## config.mk

```make
export PLATFORM = ihp-sg13g2
export DESIGN_NAME = prod_accum
export DESIGN_NICKNAME = d
export VERILOG_FILES = /design/src/rtl/prod_accum_pkg.sv /design/src/rtl/prod_accum.sv
export SDC_FILE = /design/constraint.sdc
export NUM_CORES = 1
export LEC_CHECK = 0
export ABC_AREA = 1
export BUFFER_PORTS_ARGS = -buffer_cell sg13g2_buf_2
export CAP_MARGIN = 20
export CORE_AREA = 24 24 87 90
export DETAILED_ROUTE_END_ITERATION = 7
export DIE_AREA = 0 0 111 114
export MAX_ROUTING_LAYER = Metal4
export PLACE_DENSITY = 0.69
export RECOVER_POWER = 25
export SLEW_MARGIN = 30
export SYNTH_ARGS = -nofsm -noshare
export SYNTH_HDL_FRONTEND = slang
export SYNTH_SLANG_ARGS = --single-unit
export TNS_END_PERCENT = 10
```

## constraint.sdc

```tcl
create_clock -name clk -period 3.4 [get_ports clk]
set_input_delay 0.34 -clock clk [delete_from_list [all_inputs] [get_ports clk]]
set_output_delay 0.34 -clock clk [all_outputs]
set_load 0.05 [all_outputs]
```

## src/rtl/prod_accum_pkg.sv

```systemverilog
// ============================================================================
// Module   : prod_accum_pkg
// Purpose  : Shared widths, FSM encoding and 2-bit product helper used by the
//            multiplier front end and the product accumulator.
// Revision : 1.0 - initial release
// ============================================================================
`default_nettype none

package prod_accum_pkg;

  localparam int PROD_W  = 4;
  localparam int OPND_W  = 2;
  localparam int TERMS_W = 8;

  typedef enum logic {
    ST_ACCUM = 1'b0,
    ST_HOLD  = 1'b1
  } state_e;

  // Shift-and-add of two 2-bit operands; max result 9 fits PROD_W.
  function automatic logic [PROD_W-1:0] mul2(input logic [OPND_W-1:0] a,
                                             input logic [OPND_W-1:0] b);
    logic [PROD_W-1:0] pp0;
    logic [PROD_W-1:0] pp1;
    pp0 = {2'b00, a & {OPND_W{b[0]}}};
    pp1 = {1'b0, a & {OPND_W{b[1]}}, 1'b0};
    return pp0 + pp1;
  endfunction

endpackage

`default_nettype wire

```

## src/rtl/prod_accum.sv

```systemverilog
// ============================================================================
// Module   : prod_accum
// Purpose  : Sums N_TERMS 4-bit products per result and presents the total
//            on a valid/ready output with a sticky wrap flag.
// Revision : 1.0 - initial release
// ============================================================================
`default_nettype none

module prod_accum
  import prod_accum_pkg::*;
#(
  parameter int N_TERMS = 4,
  parameter int ACC_W   = 8
) (
  input  logic               clk,
  input  logic               rst_n,
  input  logic               clear,
  input  logic [PROD_W-1:0]  prod_in,
  input  logic               prod_valid,
  output logic               prod_ready,
  output logic [ACC_W-1:0]   sum_out,
  output logic               sum_valid,
  input  logic               sum_ready,
  output logic               overflow,
  output logic [TERMS_W-1:0] terms
);

  localparam logic [TERMS_W-1:0] c_last_term = TERMS_W'(N_TERMS - 1);

  state_e               r_state;
  logic [ACC_W-1:0]     r_acc;
  logic [TERMS_W-1:0]   r_terms;
  logic                 r_overflow;

  logic [ACC_W:0]       w_sum;
  logic                 w_accept;
  logic                 w_consume;
  logic                 w_last;

  // One extra bit so the carry out of the accumulator is visible.
  assign w_sum     = {1'b0, r_acc} + (ACC_W+1)'(prod_in);
  assign w_accept  = prod_valid && (r_state == ST_ACCUM);
  assign w_consume = sum_ready && (r_state == ST_HOLD);
  assign w_last    = (r_terms == c_last_term);

  always_ff @(posedge clk or negedge rst_n) begin
    if (!rst_n) begin
      r_state    <= ST_ACCUM;
      r_acc      <= '0;
      r_terms    <= '0;
      r_overflow <= 1'b0;
    end else if (clear) begin
      r_state    <= ST_ACCUM;
      r_acc      <= '0;
      r_terms    <= '0;
      r_overflow <= 1'b0;
    end else begin
      case (r_state)
        ST_ACCUM: begin
          if (w_accept) begin
            r_acc   <= w_sum[ACC_W-1:0];
            r_terms <= r_terms + 8'd1;
            if (w_sum[ACC_W]) begin
              r_overflow <= 1'b1;
            end
            if (w_last) begin
              r_state <= ST_HOLD;
            end
          end
        end
        ST_HOLD: begin
          if (w_consume) begin
            r_state    <= ST_ACCUM;
            r_acc      <= '0;
            r_terms    <= '0;
            r_overflow <= 1'b0;
          end
        end
        default: begin
          r_state <= ST_ACCUM;
        end
      endcase
    end
  end

  // Handshake flags decode straight from the state register.
  assign prod_ready = (r_state == ST_ACCUM);
  assign sum_valid  = (r_state == ST_HOLD);
  assign sum_out    = r_acc;
  assign overflow   = r_overflow;
  assign terms      = r_terms;

endmodule

`default_nettype wire

```

== Word level (Yosys, flattened, before mapping) ==
Cells that the tools add are included.

* Add/subtract/negate cells: 2
* Eq/ne operators: 4
* Mux-type cells: 17
* Bitwise operators: 1
* Reductions and logical operators: 4

{| class="wikitable"
|+ Operators with widths
! operator !! number
|-
| 8-bit 2-to-1 mux || 5
|-
| 8-bit case mux with 2 select lines || 2
|-
| 8-bit by 4-bit adder with 9-bit output || 1
|-
| 3-bit by 2-bit != test with 1-bit output (second input constant) || 3
|-
| 8-bit by 1-bit adder with 8-bit output (second input constant) || 1
|-
| 8-bit by 2-bit == test with 1-bit output (second input constant) || 1
|-
| 1-bit 2-to-1 mux || 8
|-
| 1-bit case mux with 2 select lines || 2
|-
| 3-bit AND reduction || 1
|-
| 1-bit logical AND || 2
|-
| 2-bit AND reduction || 1
|-
| 1-bit NOT || 1
|}

* Flip-flop bits (word level): 18

== Longest topological paths before layout ==
Gate-level depths: netlist (run 1).

* Depth in word-level cells: 5
* Mapped depth: 11
* Mapped depth without buffers: 11

== Least setup slack after synthesis (run 1) ==
Ideal clock, no wire load.

* Kind: register -> register
* From: register r_state, in the netlist sum_valid
* To: register r_terms[7], in the netlist terms[7]
* Library setup time: 0.124 ns
* Data arrival time: 1.360 ns
* Required time: 3.276 ns
* Path slack: 1.916 ns
* Cell stages (with the launch flop): 12
* Path buffers: 0
* Cell sequence: dfrbpq_1 -> inv_1 -> nor3_1 -> a21oi_2 -> inv_4 -> nor2_2 -> and2_1 -> nand2_2 -> nor2b_2 -> nand2_2 -> o21ai_1 -> a21oi_1

* Longest elaborated chain between the ends: 4
* Elaborated cells on any way between the ends: 8
* Those cells by class: eq/ne: 2; mux: 2; bitwise: 1; reduce/logical: 3

{| class="wikitable"
|+ RTL lines
! element !! RTL line !! RTL
|-
| from (decl) || prod_accum.sv:30 || <nowiki>state_e r_state;</nowiki>
|-
| from (signal assigned) || prod_accum.sv:48 || <nowiki>r_state <= ST_ACCUM;</nowiki>
|-
| from (signal assigned) || prod_accum.sv:53 || <nowiki>r_state <= ST_ACCUM;</nowiki>
|-
| from (signal assigned) || prod_accum.sv:67 || <nowiki>r_state <= ST_HOLD;</nowiki>
|-
| 1-bit NOT * || -- ||
|-
| via prod_ready || prod_accum.sv:20 || <nowiki>output logic prod_ready,</nowiki>
|-
| 1-bit logical AND || prod_accum.sv:42 || <nowiki>assign w_accept = prod_valid && (r_state == ST_ACCUM);</nowiki>
|-
| 3-bit by 2-bit != test with 1-bit output (no line) || -- ||
|-
| 2-bit AND reduction (no line) || -- ||
|-
| to (signal assigned) || prod_accum.sv:62 || <nowiki>r_terms <= r_terms + 8'd1;</nowiki>
|-
| to (decl) || prod_accum.sv:32 || <nowiki>logic [TERMS_W-1:0] r_terms;</nowiki>
|}

Mark *: on every way through the listed nets, which the timed path passes. The rest lies on a longest branch.
A chain may end at the register's enable or synchronous reset.

== Final worst setup path (run 1) ==
* From: register r_acc[0], in the netlist sum_out[0]
* To: register r_overflow, in the netlist overflow

* Longest elaborated chain between the ends: 3

{| class="wikitable"
|+ RTL lines
! element !! RTL line !! RTL
|-
| from (decl) || prod_accum.sv:31 || <nowiki>logic [ACC_W-1:0] r_acc;</nowiki>
|-
| from (signal assigned) || prod_accum.sv:61 || <nowiki>r_acc <= w_sum[ACC_W-1:0];</nowiki>
|-
| 8-bit by 4-bit adder with 9-bit output || prod_accum.sv:41 || <nowiki>assign w_sum = {1'b0, r_acc} + (ACC_W+1)'(prod_in);</nowiki>
|-
| 3-bit by 2-bit != test with 1-bit output (no line) || -- ||
|-
| 3-bit AND reduction (no line) || -- ||
|-
| to (signal assigned) || prod_accum.sv:51 || <nowiki>r_overflow <= 1'b0;</nowiki>
|-
| to (signal assigned) || prod_accum.sv:56 || <nowiki>r_overflow <= 1'b0;</nowiki>
|-
| to (signal assigned) || prod_accum.sv:64 || <nowiki>r_overflow <= 1'b1;</nowiki>
|-
| to (decl) || prod_accum.sv:33 || <nowiki>logic r_overflow;</nowiki>
|}

No other way between the ends.

==> results of run 1 <==
-- per-layer routing --
layer   vias up  global-route usage [%]  share of wire (%)
Metal2      390                    9.60                 50
Metal1      449                       -                  -
Metal3        4                    6.93                 50
Metal4        0                       0               0.53
Metal5        -                       -                  0
-- power breakdown --
part           internal, W  switching [W]   total, W
combinational    0.0000295      0.0000718   0.000101
clock            0.0000309      0.0000462  0.0000772
sequential        0.000312      0.0000105   0.000323
-- cell usage in the layout, fill, tap and decap left out, drive strengths merged --
| master | count |
|---|---|
| a21o | 1 |
| a21oi | 7 |
| and2 | 1 |
| buf | 34 |
| dfrbpq | 18 |
| inv | 18 |
| nand2 | 22 |
| nand3 | 7 |
| nand3b | 1 |
| nand4 | 1 |
| nor2 | 16 |
| nor2b | 4 |
| nor3 | 7 |
| nor4 | 1 |
| o21ai | 9 |
| xor2 | 2 |
-- area by class of cell --
type	instances	area, um2	share of cell area (%)
inverter	16	92.5	4.63
clock inverter	2	10.9	0.544
clock buffer	5	45.4	2.27
sequential	18	882	44.1
timing repair buffer	29	258	12.9
multi-input combinational	79	711	35.6
-- worst max path at each step --
stage                                start              endpoint  cells past startpoint
global placement                prod_in[0]  overflow$_DFFE_PN0P_                     12
floorplan              sum_valid$_DFF_PN0_  terms[7]$_DFFE_PN0P_                     11
detailed placement                   clear  terms[7]$_DFFE_PN0P_                     11
finish              sum_out[0]$_DFFE_PN0P_  overflow$_DFFE_PN0P_                     11
CTS                    sum_valid$_DFF_PN0_  terms[7]$_DFFE_PN0P_                     10
global route        sum_out[0]$_DFFE_PN0P_  overflow$_DFFE_PN0P_                     11
-- cells by family (layout without fill, tap and decap cells) --
group	count (synthesis)	after routing	share of synthesized area, %
AND/OR/NAND/NOR	60	60	30.8
flip-flops	18	18	52.3
AO/OA/AOI/OAI	17	17	9.69
buffers and inverters	16	52	5.49
XOR/XNOR	2	2	1.72
-- registers in the layout, summed over array words and instances (netlist names) --
register   flops
terms          8
sum_out        8
overflow       1
sum_valid      1
-- metrics by stage --
step	instances	cell area [um2]	hold slack, ps	power (W)
final	149	2000	303	0.000501
after global routing	149	2000	338	0.000525
after CTS	149	2000	307	0.000506
after detailed placement	142	1950	292	0.000430
after global placement	142	1950	292	0.000428
after floorplan	113	1690	421	0.000396
-- critical path, cell delays in order (launching register included) --
cell	delay, ps
dfrbpq_1	210
nand2_2	90
o21ai_1	160
nand2_2	80
nand2_2	50
nand2_2	70
nand2_2	40
nand3_1	130
nor2b_2	100
nand3_1	110
nand3_1	60
nand2_1	50
==> results.md, run 1 <==
- Largest net degree at the start of global routing: 9
- Post-synthesis instance area: 1690 um2
- Post-synth top area share: 52.3%
- Global placer's final weighted congestion: 0.659
- Synth cell count leaders: 18 x dfrbpq_1, 15 x inv_1, 15 x nand2_1, 15 x nor2_1, 9 x o21ai_1
- Die X: 111 um
- Core area: 3800 um2
- Max Freq: about 800 MHz
- Finished Core Util: 52.6%
- Hold_buf cts: 0
- Critical Path RT: between 3000 and 4000 ps
- CTS tree: built
- Worst slew margin: 86.7%
- Inserted Diodes: 0
- Post-route setup TNS: 0 ps
- RR Startpoint: sum_out[0]$_DFFE_PN0P_
- WL Metal4: between 15 and 20 um
- Global-route wire length before repair: 5.46 mm
- WHS Path Cells: 2
- Gr ovfl total: 0
- Total global routing track utilization: 5.66%
- RR Endpoint: overflow$_DFFE_PN0P_
- Setup bufs post-CTS: 0
- Yosys warning count: 1
- Max-Cap Viols: 0
- Core Rows: 16
- Startpoint types: register
- CTS sink cnt: 18
- Leak: around 120 nW
- Metal3 Wirelength: 1.68 mm
- WL/cell: 22.8 um
- Top cells by area, synth: dfrbpq_1 52%, nand2_1 6.5%, nor2_1 6.5%
- Initial DRC count: 23
- PortBufs: 27
- # resized after CTS: 0
- Post-synthesis sequential area ratio: ~52%
- Post-Route WL: 3.40 mm
- Final period utilization: approximately 37%
- Layout cell share with drive strength beyond 1: 28.9%
- Worst-margin pin slew: 335 ps
- Setup Skew: between 3 and 4 ps
- Nets: 158
- Ports: 28
- Top_reg_cell synth: dfrbpq_1
- CTS Buf Count: 5
- Clock latency on the worst-skew pair: around 190 ps
- Final setup violation count: 0
- Starting Density: 44.3%
- Worst-path fanout max: 4
- Dpl ws: 1970 ps
- Via count: 843
- Worst Hold Launch: overflow$_DFFE_PN0P_
- Pre-antenna DRT Iters: 3
- Cells after Synth: 113
- Dpl hpwl: between 2 and 3 mm
- R2r setup slk: 2140 ps
- Pins over their fanout limit: 0
- FF-to-FF path depth: 11
- Max VDD drop: 0.00144 V
- Flops & latches, synth: 18
- Die height: about 110 um
- Final Hold Fails: 0
- Tap cells: 0
- Depth of the CTS H-tree: 2
- Worst Hold Path EP: overflow$_DFFE_PN0P_
- Cell taking the most area after synthesis: dfrbpq_1
- WP data arrival: 1340 ps
- Fillcell total: 252
- Number of global-route vias before repair: 893
- Area delta synth->final: 18.6%
- Clock slew at reported path FFs: 50 ps
- Vias/cell: 5.66
- CTS root buf: buf_2
- DIE AREA: about 13000 um2
- Deepest clock path buffer count: 2
- Syn avg cell area: 14.9 um2
- Count leader, synth: dfrbpq_1
- Initial antenna violation count: 0
- Slew Limit Fails: 0
- Final worst slack: 2140 ps
- CP Class: register to register
- Final ANT Viol Nets: 0
- Status: completed
- Syn Nets: 122
- Routed Metal2 length: ~1.7 mm
- Final min period: about 1300 ps
- RSZ-0062 raised after global routing: false
- Hold Crit Class: register to register
- Netlist cell types: 20
- # DRC: 0
- P per Cell Area: 251 nW/um2
- CP Capture Type: register
Power figures use the tool's default switching activity.
==> run 2: changes to the inputs <==
clock period = 1.25 ns   (was 3.4 ns; I/O delays follow)
==> results.md, run 2 (synthesis results as in run 1) <==
- Final ANT Viol Nets: 0
- Die height: 114 um
- Hold Crit Class: input pin to register
- Depth of the CTS H-tree: 2
- Worst Hold Launch: prod_in[0]
- Startpoint types: register
- Core Rows: 16
- FF-to-FF path depth: 11
- Reg area: 889 um2
- Placed insts: about 140
- Area delta synth->final: 23.4%
- Initial DRC count: 64
- Global placer's final weighted congestion: between 0.6 and 0.7
- Ports: 28
- Final min period: 1210 ps
- Deepest clock path buffer count: 2
- Final Hold Fails: 0
- WL Metal4: around 22 um
- Initial antenna violation count: 0
- Layout cell share with drive strength beyond 1: 32.5%
- Vias/cell: 5.36
- WP data arrival: 1280 ps
- Critical Path RT: 1320 ps
- RSZ-0062 raised after global routing: true
- Nets: 166
- Clock latency on the worst-skew pair: 190 ps
- # DRC: 0
- Starting Density: 44.3%
- R2r setup slk: approximately 38 ps
- CTS root buf: buf_2
- Core area: about 3800 um2
- Non-Filler Instances: around 160
- PortBufs: 27
- Multi-input logic area: 720 um2
- Pre-antenna DRT Iters: 4
- Routed Metal2 length: 1.88 mm
- DIE AREA: 12700 um2
- Dpl hpwl: 2.76 mm
- Via count: 842
- Most frequent cells in the layout: 31 x buf_2, 16 x inv_1, 15 x nand2_1
- WL/cell: 22.6 um
- Clock slew at reported path FFs: 50 ps
- Leak: 113 nW
- Total global routing track utilization: 5.73%
- Fillcell total: about 240
- Hold_buf cts: 0
- CTS sink cnt: 18
- RR Endpoint: overflow$_DFFE_PN0P_
- Gr ovfl total: 0
- Max Freq: 825 MHz
- Slew Limit Fails: 0
- Crit path capture: overflow$_DFFE_PN0P_
- P per Cell Area: 665 nW/um2
- Global-route wire length before repair: 5.45 mm
- Total power: 0.00138 W
- Number of global-route vias before repair: approximately 860
- Largest net degree at the start of global routing: 9
- Post-Route WL: about 3.6 mm
- Final setup violation count: 0
- Max-Cap Viols: 0
- CP Capture Type: register
- Setup Skew: just under 10 ps
- Inserted Diodes: 0
- RR Startpoint: sum_out[0]$_DFFE_PN0P_
- Worst-margin pin slew: 280 ps
- Worst-path fanout max: 4
- Tap cells: 0
- Max VDD drop: 0.00514 V
- Pins over their fanout limit: 0
- Status: completed
- Die X: 111 um
- CP Class: register to register
- Final period utilization: between 90% and 100%
- CTS Buf Count: 5
- Worst slew margin: 88.9%
- Metal3 Wirelength: about 1.7 mm
- Leading cell type in the layout, fill and taps excluded: buf_2
- Hold_ws: 151 ps
- CP Launch Point: sum_out[0]$_DFFE_PN0P_
- CTS tree: built
==> run 2: changes by cell type in the layout (fill, tap and decap cells not counted), sizes merged <==
| cell | delta |
|---|---|
| buf | +8 |
==> run 2: area by class of cell <==
class | count | area share, %
clock buffers | 5 | 2.18
clock inverters | 2 | 0.524
inverters | 16 | 4.71
multi-input cells | 79 | 34.6
flip-flops and latches | 18 | 42.8
repair buffers | 37 | 15.2
==> run 2: worst max-delay path, stage by stage, from the launching register on <==
cell	delay, ps
dfrbpq_2	210
nand2_2	60
o21ai_1	150
nand2_2	100
nand2_2	50
nand2_2	50
nand2_2	40
nand3_1	100
nor2b_2	90
nand3_1	100
nand3_1	70
nand2_1	70
==> run 2: metal layers <==
layer / global-route usage (%) / vias to the layer above / share of wire [%]
Metal1: - / 464 / -
Metal2: 9.76 / 368 / 53
Metal3: 6.99 / 10 / 46
Metal4: 0 / 0 / 0.62
Metal5: - / - / 0
==> run 2: through the flow <==
stage	cell area, um2	setup slack (ps)	util [%]	setup TNS (ps)
6_report	2080	38.0	54.7	0
2_1_floorplan	1690	-53.9	-	-88.0
3_3_place_gp	1970	86.2	51.7	0
4_1_cts	2030	14.3	53.4	0
5_1_grt	2080	-26.1	54.7	-26.1
3_5_place_dp	1970	6.41	51.7	0
==> run 2: worst min-delay path by stage <==
stage	end	slack, ps	depth (start not counted)
finish	sum_out[0]$_DFFE_PN0P_	150	3
global route	sum_out[0]$_DFFE_PN0P_	120	3
CTS	sum_out[0]$_DFFE_PN0P_	140	3
detailed placement	sum_out[0]$_DFFE_PN0P_	300	2
global placement	overflow$_DFFE_PN0P_	280	2
floorplan	overflow$_DFFE_PN0P_	220	0
==> run 2: power by group <==
part / internal (W) / switching [W] / total [W]
combinational: 0.0000862 / 0.000201 / 0.000287
sequential: 0.000852 / 0.0000300 / 0.000882
clock: 0.0000843 / 0.000128 / 0.000212
total: 0.00102 / 0.000359 / 0.00138
==> run 2: what timing repair did <==
| item | 4_1_cts | 5_1_grt |
|---|---|---|
| cloned | 0 | 0 |
| setup buffers | 1 | 5 |
| gates resized for setup | 0 | 6 |
| pin swaps | 0 | 4 |
| setup endpoints to repair | 1 | 4 |
==> run 3: changes to the inputs <==
CORE_AREA = 18 18 81 84   (was 24 24 87 90)
DIE_AREA = 0 0 99 102   (was 0 0 111 114)
==> results.md, run 3 (synthesis results as in run 1) <==
- Status: completed
- WL/cell: 21.3 um
- Clock power share: 15.5%
- Internal Power: just over 0.001 W
- Final ANT Viol Nets: 0
- Area delta synth->final: 23.9%
- RSZ-0062 raised after global routing: true
- Starting Density: between 40 and 50%
- Leading cell type in the layout, fill and taps excluded: buf_2
- P per Cell Area: between 600 and 700 nW/um2
- Non-Filler Instances: 158
- Final min period: 1180 ps
- CP Class: register to register
- Slew Limit Fails: 0
- Pins over their fanout limit: 0
- Clock slew at reported path FFs: 60 ps
- Max Freq: about 850 MHz
- Crit path buf inv count: 1
- Dpl hpwl: 2.61 mm
- Setup Skew: 6.65 ps
- Pre-antenna DRT Iters: 4
- Core area: around 4000 um2
- Via count: 863
- Largest net degree at the start of global routing: 9
- CTS tree: built
- Final period utilization: 94.6%
- # DRC: 0
- Final setup violation count: 0
- Die X: 99 um
- Reg power frac: between 60% and 70%
- Crit path max-delay family: simple AND/OR/NAND/NOR gates
- Max-Cap Viols: 0
- Initial DRC count: 66
- Global placer's final weighted congestion: 0.606
- Clock latency on the worst-skew pair: 190 ps
- CTS root buf: buf_2
- CP max-delay cell: dfrbpq_2
- Inserted Diodes: 0
- Finished Core Util: 52.1%
- PortBufs: 27
- Sw Ratio: 25.9%
- Startpoint types: register
- Worst-path fanout max: 3
- FF-to-FF path depth: 11
- P_sw: 0.000359 W
- Number of global-route vias before repair: 896
- Core Rows: 17
- Hold_buf cts: 0
- Global-route wire length before repair: ~5.2 mm
- Depth of the CTS H-tree: 2
- Worst-margin pin slew: 310 ps
- Max VDD drop: between 0.01 and 0.015 V
- Logic gate share of total power: 20.7%
- Die height: 102 um
- CP Cell Sequence: nand2_2 > o21ai_1 > nand2_2 > nand2_2 > nand2_2 > nand2_2 > nand3_1 > nor2b_2 > buf_2 > nand4_1 > nand2_1
- WP data arrival: 1250 ps
- Leak: 128 nW
- Placed insts: approximately 140
- Nets: about 170
- Initial antenna violation count: 0
- Ports: 28
- Vias/cell: 5.46
- Crit-path most repeated cell: nand2_2
- Post-Route WL: approximately 3.4 mm
- Gr ovfl total: 0
- Most frequent cells in the layout: 32 x buf_2, 16 x inv_1, 15 x nand2_1
- CTS sink cnt: 18
- CP peak stage delay: 210 ps
- WHS Path Cells: 3
- Deepest clock path buffer count: 2
- Final Hold Fails: 0
- Post-route setup TNS: 0 ps
- R2r setup slk: 70 ps
- CTS Buf Count: 5
- DIE AREA: 10100 um2
- Crit path depth: 11
- Layout cell share with drive strength beyond 1: roughly a third
- CP Capture Type: register
- Critical Path RT: 1320 ps
- Hold Crit Class: input pin to register
- Total global routing track utilization: 6.65%
- Worst slew margin: between 80 and 90%
- Tap cells: 0
[run 3: what timing repair did]
| action | CTS | global route |
|---|---|---|
| resized for setup | 0 | 7 |
| setup endpoints to repair | 1 | 6 |
| pin swaps | 0 | 5 |
| setup buffers | 1 | 7 |
[run 3: final cells by class]
| type | instances | area [um2] |
|---|---|---|
| clock buffer | 5 | 45.4 |
| clock inverter | 2 | 10.9 |
| fill | 243 | 1920 |
| inverter | 16 | 98.0 |
| multi-input combinational | 79 | 720 |
| sequential | 18 | 889 |
| timing repair buffer | 38 | 325 |
[run 3: power groups by stage]
| stage | Clock [W] | Combinational (W) | Sequential, W |
|---|---|---|---|
| finish | 0.000214 | 0.000287 | 0.000884 |
| floorplan | 0 | 0.000102 | 0.000977 |
| CTS | 0.000223 | 0.000280 | 0.000879 |
| global route | 0.000244 | 0.000314 | 0.000887 |
| detailed placement | 0 | 0.000279 | 0.000893 |
| global placement | 0 | 0.000276 | 0.000889 |
[run 3: per-layer routing]
metal	track usage, %	wire [um]
Metal5	-	0
Metal4	0	74
Metal3	7.84	1490
Metal2	11.8	1790
[run 3: stage by stage]
stage	total power, W	setup WS, ps	hold slack [ps]	cell area [um2]
2_1_floorplan	0.00108	-53.9	222	1690
5_1_grt	0.00145	-21.3	122	2090
4_1_cts	0.00138	34.0	121	2030
3_5_place_dp	0.00117	17.4	302	1970
6_report	0.00138	68.1	141	2090
3_3_place_gp	0.00116	93.0	283	1970
[run 3: final timing paths]
check / startpoint / to
worst max register to register: sum_out[0]$_DFFE_PN0P_ / overflow$_DFFE_PN0P_
min in group asynchronous: rst_n / terms[2]$_DFFE_PN0P_
worst max-delay path: sum_out[0]$_DFFE_PN0P_ / overflow$_DFFE_PN0P_
worst min register to register: overflow$_DFFE_PN0P_ / overflow$_DFFE_PN0P_
worst min-delay path: prod_in[0] / sum_out[0]$_DFFE_PN0P_
max in group asynchronous: rst_n / terms[0]$_DFFE_PN0P_
[run 3: worst min-delay path, cell delays in order]
cell and delay (ps):
buf_2 60, a21oi_1 80, nor2_1 40
